`src/rtl/serial_bus_top.sv`:
```
// serial_bus_top
//   Demo of a bit-serial shared bus: two masters, a fixed-priority arbiter
//   and three 16x8 memory slaves. Transactions are configured from the
//   switch array and launched by push buttons. Every bus bit-time is one
//   divider tick; all logic is clocked by 'clock' and qualified by tick.
//
// Ports
//   clock         system clock, rising edge
//   rst           asynchronous active-high reset
//   enable        1 = divider runs, 0 = everything frozen
//   button1_raw   master-1 start (active-low)
//   button2_raw   master-2 start (active-low)
//   button3_raw   config step (active-low)
//   mode_switch   0 = config mode, 1 = run mode
//   rw_switch1/2  master direction: 0 write, 1 read
//   switch_array  config value
//   m1_busy/m2_busy  master transaction pending or active
//   scaled_clk    divided clock, period SCALE clocks
`timescale 1ns/1ps

module serial_bus_top #(
  parameter int SCALE = 10
) (
  input  logic        clock,
  input  logic        rst,
  input  logic        enable,
  input  logic        button1_raw,
  input  logic        button2_raw,
  input  logic        button3_raw,
  input  logic        mode_switch,
  input  logic        rw_switch1,
  input  logic        rw_switch2,
  input  logic [11:0] switch_array,
  output logic        m1_busy,
  output logic        m2_busy,
  output logic        scaled_clk
);

  localparam int CNT_W = (SCALE > 1) ? $clog2(SCALE) : 1;
  localparam logic [CNT_W-1:0] CNT_MAX = CNT_W'(SCALE - 1);
  localparam logic [CNT_W-1:0] CNT_HALF = CNT_W'(SCALE / 2);

  typedef enum logic [1:0] {IDLE, GRANT1, GRANT2} arb_state_t;

  // divider
  logic [CNT_W-1:0] cnt_q, cnt_d;
  logic             tick;

  // buttons and configuration registers
  logic [2:0]  btn_now, btn_press, btn_prev_q, btn_prev_d;
  logic [2:0]  idx_q, idx_d;
  logic [11:0] cfg_q [7];
  logic [11:0] cfg_d [7];

  // per-master transaction registers, index 0 = M1, 1 = M2
  logic [1:0]  busy_q, busy_d;
  logic [1:0]  rw_q, rw_d;
  logic [1:0]  rw_in;
  logic [3:0]  addr_q [2];
  logic [3:0]  addr_d [2];
  logic [7:0]  wdata_q [2];
  logic [7:0]  wdata_d [2];
  logic [1:0]  sel_q [2];
  logic [1:0]  sel_d [2];
  logic [3:0]  len_q [2];
  logic [3:0]  len_d [2];
  logic [7:0]  rdata_q [2];
  logic [7:0]  rdata_d [2];
  logic [6:0]  m_shift_q, m_shift_d;

  // arbiter and bus sequencer
  arb_state_t  state_q, state_d;
  logic [7:0]  bit_cnt_q, bit_cnt_d;
  logic        g;
  logic [11:0] hdr;
  logic [7:0]  m_last;
  logic        bus_line;
  logic [2:0]  dw, dr;

  // slave side: header deserializer, address counter, data deserializer
  logic [11:0] s_hdr_q, s_hdr_d;
  logic [11:0] hdr_full;
  logic [3:0]  s_addr_q, s_addr_d;
  logic [6:0]  s_shift_q, s_shift_d;
  logic        s_valid, s_rw, s_mapped;
  logic [1:0]  s_sel;
  logic [7:0]  s_last;
  logic [7:0]  mem_q [3][16];
  logic [7:0]  mem_d [3][16];

  assign tick       = enable && (cnt_q == CNT_MAX);
  assign scaled_clk = (cnt_q < CNT_HALF);
  assign m1_busy    = busy_q[0];
  assign m2_busy    = busy_q[1];

  assign btn_now   = ~{button3_raw, button2_raw, button1_raw};
  assign btn_press = btn_now & ~btn_prev_q;
  assign rw_in     = {rw_switch2, rw_switch1};

  // The granted master's frame: start, slave, rw, addr, len. The last bit
  // index of a transfer is 12 + 8N = 20 + 8*len.
  assign g      = (state_q == GRANT2);
  assign hdr    = {1'b1, sel_q[g], rw_q[g], addr_q[g], len_q[g]};
  assign m_last = 8'd20 + {1'b0, len_q[g], 3'b000};

  // Bit position inside the current data byte: write data starts at bit 12,
  // read data at bit 13, so only the low three bits need offsetting.
  assign dw = bit_cnt_q[2:0] + 3'd4;
  assign dr = bit_cnt_q[2:0] + 3'd3;

  // The slave works only from what it deserialized off the line.
  assign hdr_full = {s_hdr_q[10:0], bus_line};
  assign s_valid  = s_hdr_q[11];
  assign s_sel    = s_hdr_q[10:9];
  assign s_rw     = s_hdr_q[8];
  assign s_mapped = (s_sel != 2'd3);
  assign s_last   = 8'd20 + {1'b0, s_hdr_q[3:0], 3'b000};

  // Shared serial line: master drives header and write data, the slave
  // drives read data and the write ack; otherwise the line idles high.
  // An unmapped slave never pulls the line, so reads see 0xFF.
  always_comb begin
    bus_line = 1'b1;
    if (state_q != IDLE) begin
      if (bit_cnt_q < 8'd12) begin
        bus_line = hdr[4'd11 - bit_cnt_q[3:0]];
      end else if (!rw_q[g] && bit_cnt_q < m_last) begin
        bus_line = wdata_q[g][3'd7 - dw];
      end else if (s_valid && s_rw && bit_cnt_q >= 8'd13 && bit_cnt_q <= s_last) begin
        bus_line = s_mapped ? mem_q[s_sel][s_addr_q][3'd7 - dr] : 1'b1;
      end else if (s_valid && !s_rw && bit_cnt_q == s_last) begin
        bus_line = s_mapped;
      end
    end
  end

  // Next-state logic for divider, buttons, config, masters, arbiter and slaves.
  always_comb begin
    cnt_d      = cnt_q;
    btn_prev_d = btn_prev_q;
    idx_d      = idx_q;
    cfg_d      = cfg_q;
    busy_d     = busy_q;
    rw_d       = rw_q;
    addr_d     = addr_q;
    wdata_d    = wdata_q;
    sel_d      = sel_q;
    len_d      = len_q;
    rdata_d    = rdata_q;
    m_shift_d  = m_shift_q;
    state_d    = state_q;
    bit_cnt_d  = bit_cnt_q;
    s_hdr_d    = s_hdr_q;
    s_addr_d   = s_addr_q;
    s_shift_d  = s_shift_q;
    mem_d      = mem_q;

    if (enable) begin
      cnt_d = (cnt_q == CNT_MAX) ? '0 : cnt_q + 1'b1;
    end

    if (tick) begin
      btn_prev_d = btn_now;

      // Config stepping is level based: a held button steps every tick.
      if (!mode_switch && btn_now[2]) begin
        cfg_d[idx_q] = switch_array;
        idx_d = (idx_q == 3'd6) ? 3'd0 : idx_q + 3'd1;
      end

      if (state_q == IDLE) begin
        if (busy_q[0]) begin
          state_d   = GRANT1;
          bit_cnt_d = '0;
        end else if (busy_q[1]) begin
          state_d   = GRANT2;
          bit_cnt_d = '0;
        end
      end else begin
        if (bit_cnt_q < 8'd12) begin
          s_hdr_d = hdr_full;
          if (bit_cnt_q == 8'd11) begin
            s_addr_d = hdr_full[7:4];
          end
        end else begin
          if (s_valid && !s_rw && bit_cnt_q < s_last) begin
            s_shift_d = {s_shift_q[5:0], bus_line};
            if (dw == 3'd7) begin
              if (s_mapped) begin
                mem_d[s_sel][s_addr_q] = {s_shift_q, bus_line};
              end
              s_addr_d = s_addr_q + 4'd1;
            end
          end
          if (s_valid && s_rw && bit_cnt_q >= 8'd13 && bit_cnt_q <= s_last && dr == 3'd7) begin
            s_addr_d = s_addr_q + 4'd1;
          end
          if (rw_q[g] && bit_cnt_q >= 8'd13 && bit_cnt_q <= m_last) begin
            m_shift_d = {m_shift_q[5:0], bus_line};
            if (dr == 3'd7) begin
              rdata_d[g] = {m_shift_q, bus_line};
            end
          end
        end

        // On completion the waiting master, if any, is granted straight away
        // so it starts on the very next bit-time.
        if (bit_cnt_q == m_last) begin
          busy_d[g] = 1'b0;
          bit_cnt_d = '0;
          if (busy_q[~g]) begin
            state_d = g ? GRANT1 : GRANT2;
          end else begin
            state_d = IDLE;
          end
        end else begin
          bit_cnt_d = bit_cnt_q + 8'd1;
        end
      end

      if (mode_switch) begin
        for (int m = 0; m < 2; m++) begin
          if (btn_press[m] && !busy_q[m]) begin
            busy_d[m]  = 1'b1;
            rw_d[m]    = rw_in[m];
            addr_d[m]  = cfg_q[3*m][3:0];
            wdata_d[m] = cfg_q[3*m+1][7:0];
            sel_d[m]   = cfg_q[3*m+2][1:0];
            len_d[m]   = cfg_q[3*m+2][7:4];
          end
        end
      end
    end
  end

  // State registers.
  always_ff @(posedge clock or posedge rst) begin
    if (rst) begin
      cnt_q      <= '0;
      btn_prev_q <= '0;
      idx_q      <= '0;
      busy_q     <= '0;
      rw_q       <= '0;
      m_shift_q  <= '0;
      state_q    <= IDLE;
      bit_cnt_q  <= '0;
      s_hdr_q    <= '0;
      s_addr_q   <= '0;
      s_shift_q  <= '0;
      for (int i = 0; i < 7; i++) cfg_q[i] <= '0;
      for (int m = 0; m < 2; m++) begin
        addr_q[m]  <= '0;
        wdata_q[m] <= '0;
        sel_q[m]   <= '0;
        len_q[m]   <= '0;
        rdata_q[m] <= '0;
      end
      for (int s = 0; s < 3; s++) begin
        for (int a = 0; a < 16; a++) mem_q[s][a] <= '0;
      end
    end else begin
      cnt_q      <= cnt_d;
      btn_prev_q <= btn_prev_d;
      idx_q      <= idx_d;
      cfg_q      <= cfg_d;
      busy_q     <= busy_d;
      rw_q       <= rw_d;
      addr_q     <= addr_d;
      wdata_q    <= wdata_d;
      sel_q      <= sel_d;
      len_q      <= len_d;
      rdata_q    <= rdata_d;
      m_shift_q  <= m_shift_d;
      state_q    <= state_d;
      bit_cnt_q  <= bit_cnt_d;
      s_hdr_q    <= s_hdr_d;
      s_addr_q   <= s_addr_d;
      s_shift_q  <= s_shift_d;
      mem_q      <= mem_d;
    end
  end

endmodule

```
`config.mk`:
```
export PLATFORM = ihp-sg13g2
export DESIGN_NAME = serial_bus_top
export DESIGN_NICKNAME = d
export VERILOG_FILES = /design/src/rtl/serial_bus_top.sv
export SDC_FILE = /design/constraint.sdc
export NUM_CORES = 1
export LEC_CHECK = 0
export BUFFER_PORTS_ARGS = -buffer_cell sg13g2_buf_2
export CAP_MARGIN = 20
export CELL_PAD_IN_SITES_DETAIL_PLACEMENT = 0
export CELL_PAD_IN_SITES_GLOBAL_PLACEMENT = 1
export CORE_AREA = 24 24 108 111
export DETAILED_ROUTE_END_ITERATION = 10
export DIE_AREA = 0 0 132 135
export PLACE_DENSITY_LB_ADDON = 0.08
export SYNTH_ARGS = -nofsm -noshare
export SYNTH_HDL_FRONTEND = slang
export SYNTH_SLANG_ARGS = --single-unit
```
`constraint.sdc`:
```
create_clock -name clock -period 2.3 [get_ports clock]
set_input_delay 0.46 -clock clock [delete_from_list [all_inputs] [get_ports clock]]
set_output_delay 0.46 -clock clock [all_outputs]
set_load 0.05 [all_outputs]
```
==> flow_summary.json, run 1 <==
{
  "run_status": "finished clean",
  "die_h_um": 135,
  "min_clock_period_post_route_ps": 1640,
  "number_of_standard_cell_rows_in_the_floorplan": 22,
  "timing.final.hold_violations": 0,
  "place.port_buffers": 13,
  "antenna_cells": 0,
  "yosysTopAreaCellShare_pct": 52.8,
  "final_cell_area_mm2": 0.00373,
  "max_slew_margin_pct": 86.0,
  "ff_latch_area_mm2": 0.00181,
  "place.detailed.hpwl_um": 3920,
  "maximum_clock_insertion_buffer_count": 2,
  "worstSetupPathType": "reg2reg",
  "timing_max_transition_violations_final": 0,
  "track_usage_pct": 4.30,
  "post_drt_wl_per_cell_um": 23.6,
  "powerDensity_mw_per_mm2": 422,
  "period_share_pct": 71.5,
  "fmax_mhz": 608,
  "clock_latency_ps": 220,
  "multi_input_gate_area_mm2": 0.00155,
  "metal3RoutedLength_um": 2330,
  "post_synth_instance_area_mm2": 0.00343,
  "synth_area_leader_cell": "sg13g2_dfrbpq_1",
  "critPathRequiredTime_ps": 2410,
  "cp.arrival_ps": 1750,
  "final_layout_size_suffix_gt1_share_pct": 13.3,
  "dp_worst_setup_slack_ps": 484,
  "critical_path_capture_point_type": "register",
  "pins_over_their_fanout_limit": 0,
  "setup-violations-final": 0,
  "global_route.usage.metal2_pct": 10.3,
  "clockRootBuffer": "sg13g2_buf_4",
  "clock_tree.htree_level_count": 3,
  "vdd_ir_drop_max_mv": 3.88,
  "hp_class": "reg2reg",
  "post_dp_cell_area_mm2": 0.00358,
  "detail_route.vias_per_cell": 6.24,
  "type_of_origin_of_the_critical_path": "register",
  "ys_ff_latch": 37,
  "use_metal4_pct": 0,
  "global_route.usage.metal3_pct": 7.27,
  "largest_driver_fanout_on_the_critical_path": 8,
  "antenna_violating_nets_post_route": 0,
  "antenna_found_initial": 0,
  "cts.reportedPaths.clkPinSlew_ps": 40,
  "grt_setup_unrepaired": "false",
  "first_iter_violations": 57,
  "final.setup.worst_slack_ps": 655,
  "grt_most_used_layer": "Metal2",
  "vias_in_the_first_global_route": 1443,
  "final.setup_skew_ps": 4.89,
  "drt_pre_antenna_iters": 4,
  "yosysWarningCount": 1,
  "nNetsFinal": 238,
  "wl_metal4_um": 38,
  "layoutNonFillerInstCount": 218,
  "placed_cells_incl_taps": 206,
  "post_cts.repair.setup_buffers": 0,
  "setup_tns_ps": 0,
  "timing.reg2reg.setup_slack_ps": 660,
  "largest_net_degree_at_the_start_of_global_routing": 9,
  "gp_congestion": 0.506,
  "yosysUniqueCellTypes": 25,
  "cellLeakagePower_uw": 0.220,
  "global_route_wire_length_before_repair_um": 8520,
  "synth.avg_cell_area_um2": 18.4,
  "post_cts_resized": 0,
  "route.layer.metal2.wl_um": 2770,
  "tritoncts_clock_tree": "done",
  "nWellTaps": 0,
  "vias": 1361,
  "post_synth_inst_count": 187,
  "synth.area.top_cells": "sg13g2_dfrbpq_1 53%, sg13g2_mux2_1 12%, sg13g2_nand2_1 5.1%, sg13g2_o21ai_1 4.5%, sg13g2_nand3_1 4.0%",
  "wirelength_um": 5140,
  "cts_hold_buffers": 0,
  "dieArea_mm2": 0.0178,
  "global_route.overflow_total": 0,
  "drc": 0,
  "cap_violations": 0,
  "die-width_um": 132,
  "fillCellCount": 395,
  "ys_seq_area_share_pct": 52.8,
  "flow.area_growth_from_synthesis_pct": 8.51,
  "cts_made_buffers": 9,
  "effective_utilization_at_floorplan_pct": 49.2,
  "core-area_mm2": 0.00699,
  "tightestPinTransition_ps": 350,
  "cts.sink_count": 37,
  "design_power_total_uw": 1570,
  "postSynthNetCount": 208,
  "num_io_pins": 24
}
-- worst max-delay path: stages (launching register included) --
cell	delay (ps)
sg13g2_dfrbpq_1	200
sg13g2_nor2b_2	190
sg13g2_mux2_1	210
sg13g2_xnor2_1	100
sg13g2_mux2_1	200
sg13g2_nor3_2	200
sg13g2_buf_1	210
sg13g2_nand3_1	110
sg13g2_a21o_1	130
-- per-layer routing --
metal   part of all wire (%)  vias up
Metal1                     -      748
Metal5                     0        -
Metal4                  0.74        0
Metal2                    54      607
Metal3                    45        6
-- layout make-up --
cell class                 count  area share (%)
clock inverter                 3           0.438
clock buffer                   9            3.51
timing repair buffer          22            4.92
sequential                    37            48.6
inverter                       7            1.02
multi-input combinational    140            41.5
-- cell families (layout without fill, tap and decap cells) --
family / Yosys count / in the layout / synth area share (%)
AND/OR/NAND/NOR: 85 / 85 / 22.8
flip-flops: 37 / 37 / 52.8
AO/OA/AOI/OAI: 27 / 27 / 7.92
multiplexers: 23 / 23 / 12.2
buffers and inverters: 10 / 41 / 2.22
XOR/XNOR: 5 / 5 / 2.11
-- per-stage QoR --
| step | util, % | hold slack (ps) |
|---|---|---|
| 2_1_floorplan | - | 270 |
| 3_3_place_gp | 51.2 | 283 |
| 3_5_place_dp | 51.2 | 289 |
| 4_1_cts | 53.4 | 301 |
| 5_1_grt | 53.4 | 320 |
| 6_report | 53.4 | 300 |
-- cell usage after synthesis, drive strengths merged --
master  number
inv          7
or3          1
nand4        1
dfrbpq      37
buf          3
nor3         7
xor2         1
xnor2        4
o21ai       17
nand2       24
or2         10
nor2b        6
nor4         9
a21oi        3
a221oi       1
mux2        23
nand2b       4
nor2         8
nand3       15
a21o         6
-- path summary, 6_finish.rpt --
path,cells past startpoint,to,from
worst max register to register,8,busy_q[0],state_q[1]
worst max-delay path,8,busy_q[0],state_q[1]
worst min register to register,1,cnt_q[0],cnt_q[0]
min in group asynchronous,2,btn_prev_q[0],rst
worst min-delay path,1,cnt_q[0],cnt_q[0]
max in group asynchronous,4,cfg_q[55],rst
-- report_power, final --
group / internal, µW / switching [µW] / total [µW]
sequential: 978 / 74.4 / 1050
clock: 147 / 144 / 291
combinational: 95.0 / 133 / 228
-- sequential cells by signal (all words and copies together) (netlist names) --
register	cells
busy_q	2
len_q	8
bit_cnt_q	8
btn_prev_q	2
cnt_q	4
idx_q	3
cfg_q	8
state_q	2
-- cells in the final DEF, fill, tap and decap left out, types with 2 or more instances in the layout --
cell type | synthesis | layout
sg13g2_buf_4 | 0 | 9
sg13g2_o21ai_1 | 17 | 17
sg13g2_inv_1 | 7 | 10
sg13g2_nand2_1 | 24 | 24
sg13g2_or2_1 | 10 | 10
sg13g2_nor3_2 | 3 | 3
sg13g2_nor4_1 | 7 | 7
sg13g2_buf_1 | 2 | 9
sg13g2_a21oi_1 | 3 | 3
sg13g2_xnor2_1 | 4 | 4
sg13g2_buf_2 | 0 | 13
sg13g2_nor3_1 | 4 | 4
sg13g2_nor2_1 | 8 | 8
sg13g2_nor4_2 | 2 | 2
sg13g2_nand3_1 | 15 | 15
sg13g2_nand2b_1 | 4 | 4
sg13g2_nor2b_1 | 5 | 5
sg13g2_mux2_1 | 22 | 22
sg13g2_a21o_1 | 6 | 6
sg13g2_dfrbpq_1 | 37 | 37
Power figures use the tool's default switching activity.
==> run 2, diff against run 1 <==
--- a/config.mk
+++ b/config.mk
@@ -9,9 +9,9 @@
 export CAP_MARGIN = 20
 export CELL_PAD_IN_SITES_DETAIL_PLACEMENT = 0
 export CELL_PAD_IN_SITES_GLOBAL_PLACEMENT = 1
-export CORE_AREA = 24 24 108 111
+export CORE_AREA = 24 24 111 114
 export DETAILED_ROUTE_END_ITERATION = 10
-export DIE_AREA = 0 0 132 135
+export DIE_AREA = 0 0 135 138
 export PLACE_DENSITY_LB_ADDON = 0.08
 export SYNTH_ARGS = -nofsm -noshare
 export SYNTH_HDL_FRONTEND = slang
==> constraint.sdc (replaced) <==
create_clock -name clock -period 1.55 [get_ports clock]
set_input_delay 0.31 -clock clock [delete_from_list [all_inputs] [get_ports clock]]
set_output_delay 0.31 -clock clock [all_outputs]
set_load 0.05 [all_outputs]
==> run 2 against run 1 <==
Sequential cell count stayed put; global-route usage is essentially flat; first-iteration DRC count shrank 3.5%; die area rose by 4.5%; final cell count rose by 4.1%; combinational power up 52%; largest power group unchanged; clock power up 50%; critical path type unchanged; design area increased by 2.6%; clock skew down 1.4 ps.
==> flow_summary.json, run 2 (synthesis results as in run 1) <==
{
  "worst_setup_path_startpoint": "state_q[1]",
  "final_layout_size_suffix_gt1_share_pct": 15.4,
  "global_route_wire_length_before_repair_um": 8940,
  "placed_cells_incl_taps": 209,
  "design_power_total_uw": 2350,
  "clock_latency_ps": 230,
  "grt_setup_unrepaired": "true",
  "min_clock_period_post_route_ps": 1510,
  "run_status": "finished clean",
  "cp_cell_sequence": "nor2b_2, buf_2, mux2_1, xnor2_1, nand3_1, nor3_2, buf_4, o21ai_1, or2_1",
  "tritoncts_clock_tree": "done",
  "place.port_buffers": 13,
  "period_share_pct": 97.2,
  "setup-violations-final": 0,
  "layout_top_registers": "bit_cnt_q: 8 flops, cfg_q: 8 flops, len_q: 8 flops",
  "critical-path-top-delay-family": "simple AND/OR/NAND/NOR gates",
  "critical_path_depth": 9,
  "mostFrequentLayoutCell": "sg13g2_dfrbpq_1",
  "critPathRequiredTime_ps": 1660,
  "fin_worst_hold_slack_ps": 237,
  "effective_utilization_at_floorplan_pct": 45.5,
  "powerDensity_mw_per_mm2": 613,
  "post_drt_wl_per_cell_um": 24.6,
  "type_of_origin_of_the_critical_path": "register",
  "cts.reportedPaths.clkPinSlew_ps": 40,
  "critical_path_capture_point_type": "register",
  "multi_input_gate_area_mm2": 0.00155,
  "clock_tree.htree_level_count": 3,
  "largest_net_degree_at_the_start_of_global_routing": 9,
  "global_route.overflow_total": 0,
  "clockRootBuffer": "sg13g2_buf_4",
  "detail_route.vias_per_cell": 6.41,
  "gp_congestion": 0.509,
  "antenna_cells": 0,
  "wirelength_um": 5590,
  "hp_class": "in2reg",
  "dp_worst_setup_slack_ps": 23.4,
  "cp.arrival_ps": 1620,
  "maximum_clock_insertion_buffer_count": 2,
  "crit_end": "bit_cnt_q[3]",
  "first_iter_violations": 55,
  "timing_max_transition_violations_final": 0,
  "tightestPinTransition_ps": 360,
  "ff_latch_area_mm2": 0.00181,
  "die-width_um": 135,
  "cts_hold_buffers": 0,
  "drt_pre_antenna_iters": 4,
  "vias_in_the_first_global_route": 1467,
  "fmax_mhz": 664,
  "crit-reg2reg-launch": "state_q[1]",
  "pins_over_their_fanout_limit": 0,
  "nWellTaps": 0,
  "antenna_found_initial": 0,
  "vdd_ir_drop_max_mv": 4.98,
  "cts.sink_count": 37,
  "layoutNonFillerInstCount": 227,
  "final.setup.worst_slack_ps": 43.7,
  "cap_violations": 0,
  "cp.buffers_inverters": 2,
  "track_usage_pct": 4.28,
  "drc": 0,
  "critical_path.slowest_cell": "sg13g2_dfrbpq_2",
  "worstSetupPathType": "reg2reg",
  "cellLeakagePower_uw": 0.252,
  "setup_tns_ps": 0,
  "max_slew_margin_pct": 85.7,
  "timing.reg2reg.setup_slack_ps": 40,
  "dieArea_mm2": 0.0186,
  "fillCellCount": 437,
  "flow.area_growth_from_synthesis_pct": 11.3,
  "cts_made_buffers": 9,
  "critPathMaxStageDelay_ps": 200,
  "core-area_mm2": 0.00755,
  "num_io_pins": 24,
  "r2r-end": "bit_cnt_q[3]",
  "die_h_um": 138,
  "vias": 1454,
  "final.setup_skew_ps": 3.50,
  "largest_driver_fanout_on_the_critical_path": 7,
  "timing.final.hold_violations": 0,
  "number_of_standard_cell_rows_in_the_floorplan": 23,
  "nNetsFinal": 247,
  "antenna_violating_nets_post_route": 0,
  "r2r_cells": 9,
  "place.detailed.hpwl_um": 4140,
  "most-common-layout-cells": "36 x sg13g2_dfrbpq_1, 24 x sg13g2_nand2_1, 22 x sg13g2_mux2_1"
}
-- run 2: cell count changes in the layout (fill, tap and decap cells not counted), sizes merged --
cell  delta
buf      +9
-- run 2: through the flow --
stage	area [µm²]	util, %
final	3820	50.6
after global routing	3820	50.6
after CTS	3760	49.7
after detailed placement	3610	47.8
after global placement	3610	47.8
after floorplan	3430	-
-- run 2: worst min-delay path by stage --
stage,start,endpoint,slack [ps],depth (start not counted)
finish,button1_raw,btn_prev_q[0],240,2
global route,button1_raw,btn_prev_q[0],230,2
CTS,button1_raw,btn_prev_q[0],230,2
detailed placement,btn_prev_q[0],btn_prev_q[0],290,2
global placement,btn_prev_q[0],btn_prev_q[0],280,2
floorplan,cnt_q[0],cnt_q[0],270,1
-- run 2: area by class of cell --
type	count	area share, %
inverters	7	0.997
multi-input cells	140	40.4
clock inverters	3	0.427
clock buffers	9	3.42
flip-flops and latches	37	47.5
repair buffers	31	7.26
-- run 2: timing repair --
item | CTS | global route
setup buffers | 0 | 6
endpoints found under the setup margin | 0 | 11
resized for setup | 0 | 4
-- run 2: power breakdown --
part	switching, µW	total [µW]	internal [µW]
combinational	206	347	142
clock	219	437	218
sequential	109	1560	1450
-- run 2: metal layers --
metal | up-vias | global-route usage, % | wire, µm
Metal1 | 766 | - | -
Metal4 | 0 | 0 | 92
Metal3 | 22 | 6.80 | 2440
Metal5 | - | 0 | 0
Metal2 | 666 | 10.7 | 3060
==> run 3, diff against run 2 <==
--- a/config.mk
+++ b/config.mk
@@ -9,9 +9,9 @@
 export CAP_MARGIN = 20
 export CELL_PAD_IN_SITES_DETAIL_PLACEMENT = 0
 export CELL_PAD_IN_SITES_GLOBAL_PLACEMENT = 1
-export CORE_AREA = 24 24 111 114
+export CORE_AREA = 24 24 108 111
 export DETAILED_ROUTE_END_ITERATION = 10
-export DIE_AREA = 0 0 135 138
+export DIE_AREA = 0 0 132 135
 export PLACE_DENSITY_LB_ADDON = 0.08
 export SYNTH_ARGS = -nofsm -noshare
 export SYNTH_HDL_FRONTEND = slang
==> constraint.sdc (replaced) <==
create_clock -name clock -period 1.8 [get_ports clock]
set_input_delay 0.36 -clock clock [delete_from_list [all_inputs] [get_ports clock]]
set_output_delay 0.36 -clock clock [all_outputs]
set_load 0.05 [all_outputs]
==> run 3 against run 2 <==
Fmax shrank 7.5%; routed wire length shrank 8.4%; via count shrank 5.2%; final cell count shrank 3.1%; non-clock buffer count shrank 7; clock skew is essentially flat; register-to-register slack gained 130 ps; clock-buffer cell count is the same; sequential power shrank 14%; sequential share of layout area grew 0.99 points; first-iteration DRC count shrank 15%; critical endpoint is now busy_q[1]; largest power group unchanged.
==> flow_summary.json, run 3 (synthesis results as in run 1) <==
{
  "clockRootBuffer": "sg13g2_buf_4",
  "nWellTaps": 0,
  "max_slew_margin_pct": 85.9,
  "power.share.switching_pct": 22.3,
  "dieArea_mm2": 0.0178,
  "critical_path.slowest_cell": "sg13g2_nor2b_2",
  "pins_over_their_fanout_limit": 0,
  "gp_congestion": 0.510,
  "r2r-end": "busy_q[1]",
  "final_layout_size_suffix_gt1_share_pct": 13.2,
  "cell_repeated_most_along_the_worst_path": "sg13g2_mux2_1",
  "tritoncts_clock_tree": "done",
  "nNetsFinal": 240,
  "cp.arrival_ps": 1740,
  "power.share.combinational_pct": 14.5,
  "place.detailed.hpwl_um": 3880,
  "timing.reg2reg.setup_slack_ps": 170,
  "timing_max_transition_violations_final": 0,
  "die_h_um": 135,
  "clock_tree.htree_level_count": 3,
  "cap_violations": 0,
  "design_power_total_uw": 2010,
  "hp_class": "in2reg",
  "clockPowerShare_pct": 18.6,
  "type_of_origin_of_the_critical_path": "register",
  "post_cts_resized": 0,
  "setup_tns_ps": 0,
  "global_route.overflow_total": 0,
  "num_io_pins": 24,
  "timing.final.hold_violations": 0,
  "cts.reportedPaths.clkPinSlew_ps": 40,
  "detail_route.vias_per_cell": 6.26,
  "number_of_standard_cell_rows_in_the_floorplan": 22,
  "flow.area_growth_from_synthesis_pct": 8.93,
  "cts.sink_count": 37,
  "cellLeakagePower_uw": 0.220,
  "most-common-layout-cells": "37 x sg13g2_dfrbpq_1, 24 x sg13g2_nand2_1, 22 x sg13g2_mux2_1",
  "layout_top_registers": "bit_cnt_q: 8 flops, cfg_q: 8 flops, len_q: 8 flops",
  "cp.buffers_inverters": 1,
  "cts_hold_buffers": 0,
  "fillCellCount": 391,
  "fmax_mhz": 614,
  "post_cts.repair.setup_buffers": 0,
  "cp_cell_sequence": "nor2b_2, mux2_1, xnor2_1, mux2_1, nor3_2, buf_1, nand3_1, a21o_1",
  "critPathRequiredTime_ps": 1910,
  "core-area_mm2": 0.00699,
  "final.setup_skew_ps": 3.65,
  "effective_utilization_at_floorplan_pct": 49.2,
  "r2r_cells": 8,
  "critical_path_capture_point_type": "register",
  "power.net_switching_uw": 449,
  "metal3RoutedLength_um": 2410,
  "grt_setup_unrepaired": "false",
  "post_drt_wl_per_cell_um": 23.3,
  "power.internal_uw": 1560,
  "critical-path-top-delay-family": "simple AND/OR/NAND/NOR gates",
  "largest_net_degree_at_the_start_of_global_routing": 9,
  "critPathMaxStageDelay_ps": 210,
  "global_route_wire_length_before_repair_um": 8810,
  "cts_made_buffers": 9,
  "seq_power_share_pct": 66.9,
  "drt_pre_antenna_iters": 4,
  "whs_endpoint": "cnt_q[0]",
  "die-width_um": 132,
  "first_iter_violations": 47,
  "fin_worst_hold_slack_ps": 292,
  "period_share_pct": 90.5,
  "worstSetupPathType": "reg2reg",
  "tightestPinTransition_ps": 354,
  "largest_driver_fanout_on_the_critical_path": 8,
  "antenna_violating_nets_post_route": 0,
  "setup-violations-final": 0,
  "worstHoldStart": "enable",
  "post_dp_cell_area_mm2": 0.00359,
  "antenna_cells": 0,
  "drc": 0,
  "final_cell_area_mm2": 0.00374,
  "route.layer.metal2.wl_um": 2690,
  "clock_latency_ps": 220,
  "wl_metal4_um": 13,
  "powerDensity_mw_per_mm2": 537,
  "whs_path_depth": 2,
  "track_usage_pct": 4.38,
  "vias_in_the_first_global_route": 1524,
  "antenna_found_initial": 0,
  "mostFrequentLayoutCell": "sg13g2_dfrbpq_1",
  "min_clock_period_post_route_ps": 1630,
  "crit-reg2reg-launch": "state_q[1]",
  "place.port_buffers": 13,
  "maximum_clock_insertion_buffer_count": 2,
  "critical_path_depth": 8,
  "run_status": "finished clean",
  "vdd_ir_drop_max_mv": 10.2,
  "vias": 1378,
  "wirelength_um": 5120
}
run 3: per-stage QoR:
step,worst slack [ps],utilization [%],instances
after detailed placement,169,51.5,208
after floorplan,298,-,187
after global routing,10.7,53.6,220
final,171,53.6,220
after global placement,202,51.5,208
after CTS,154,53.6,220
run 3: layout make-up:
cell class | count | area, µm² | share of cell area (%)
inverter | 7 | 38.1 | 1.02
clock inverter | 3 | 16.3 | 0.436
multi-input combinational | 140 | 1550 | 41.3
timing repair buffer | 24 | 198 | 5.29
clock buffer | 9 | 131 | 3.49
sequential | 37 | 1810 | 48.4
run 3: power groups by stage:
stage	Combinational [µW]	Sequential (µW)	Clock [µW]
finish	292	1340	374
global placement	284	1350	0
global route	326	1360	414
CTS	295	1340	383
detailed placement	292	1360	0
floorplan	215	1350	0
run 3: per-layer routing:
layer,track usage (%),vias to the layer above,part of all wire [%]
Metal1,-,751,-
Metal2,10.4,621,53
Metal3,7.44,6,47
Metal4,0,0,0.25
Metal5,0,-,0
run 3: worst max path at each step:
| stage | start | to | slack [ps] |
|---|---|---|---|
| finish | state_q[1] | busy_q[1] | 170 |
| floorplan | state_q[1] | busy_q[1] | 300 |
| global placement | state_q[1] | busy_q[1] | 200 |
| detailed placement | state_q[1] | busy_q[1] | 170 |
| global route | state_q[1] | busy_q[0] | 10 |
| CTS | state_q[1] | busy_q[1] | 150 |
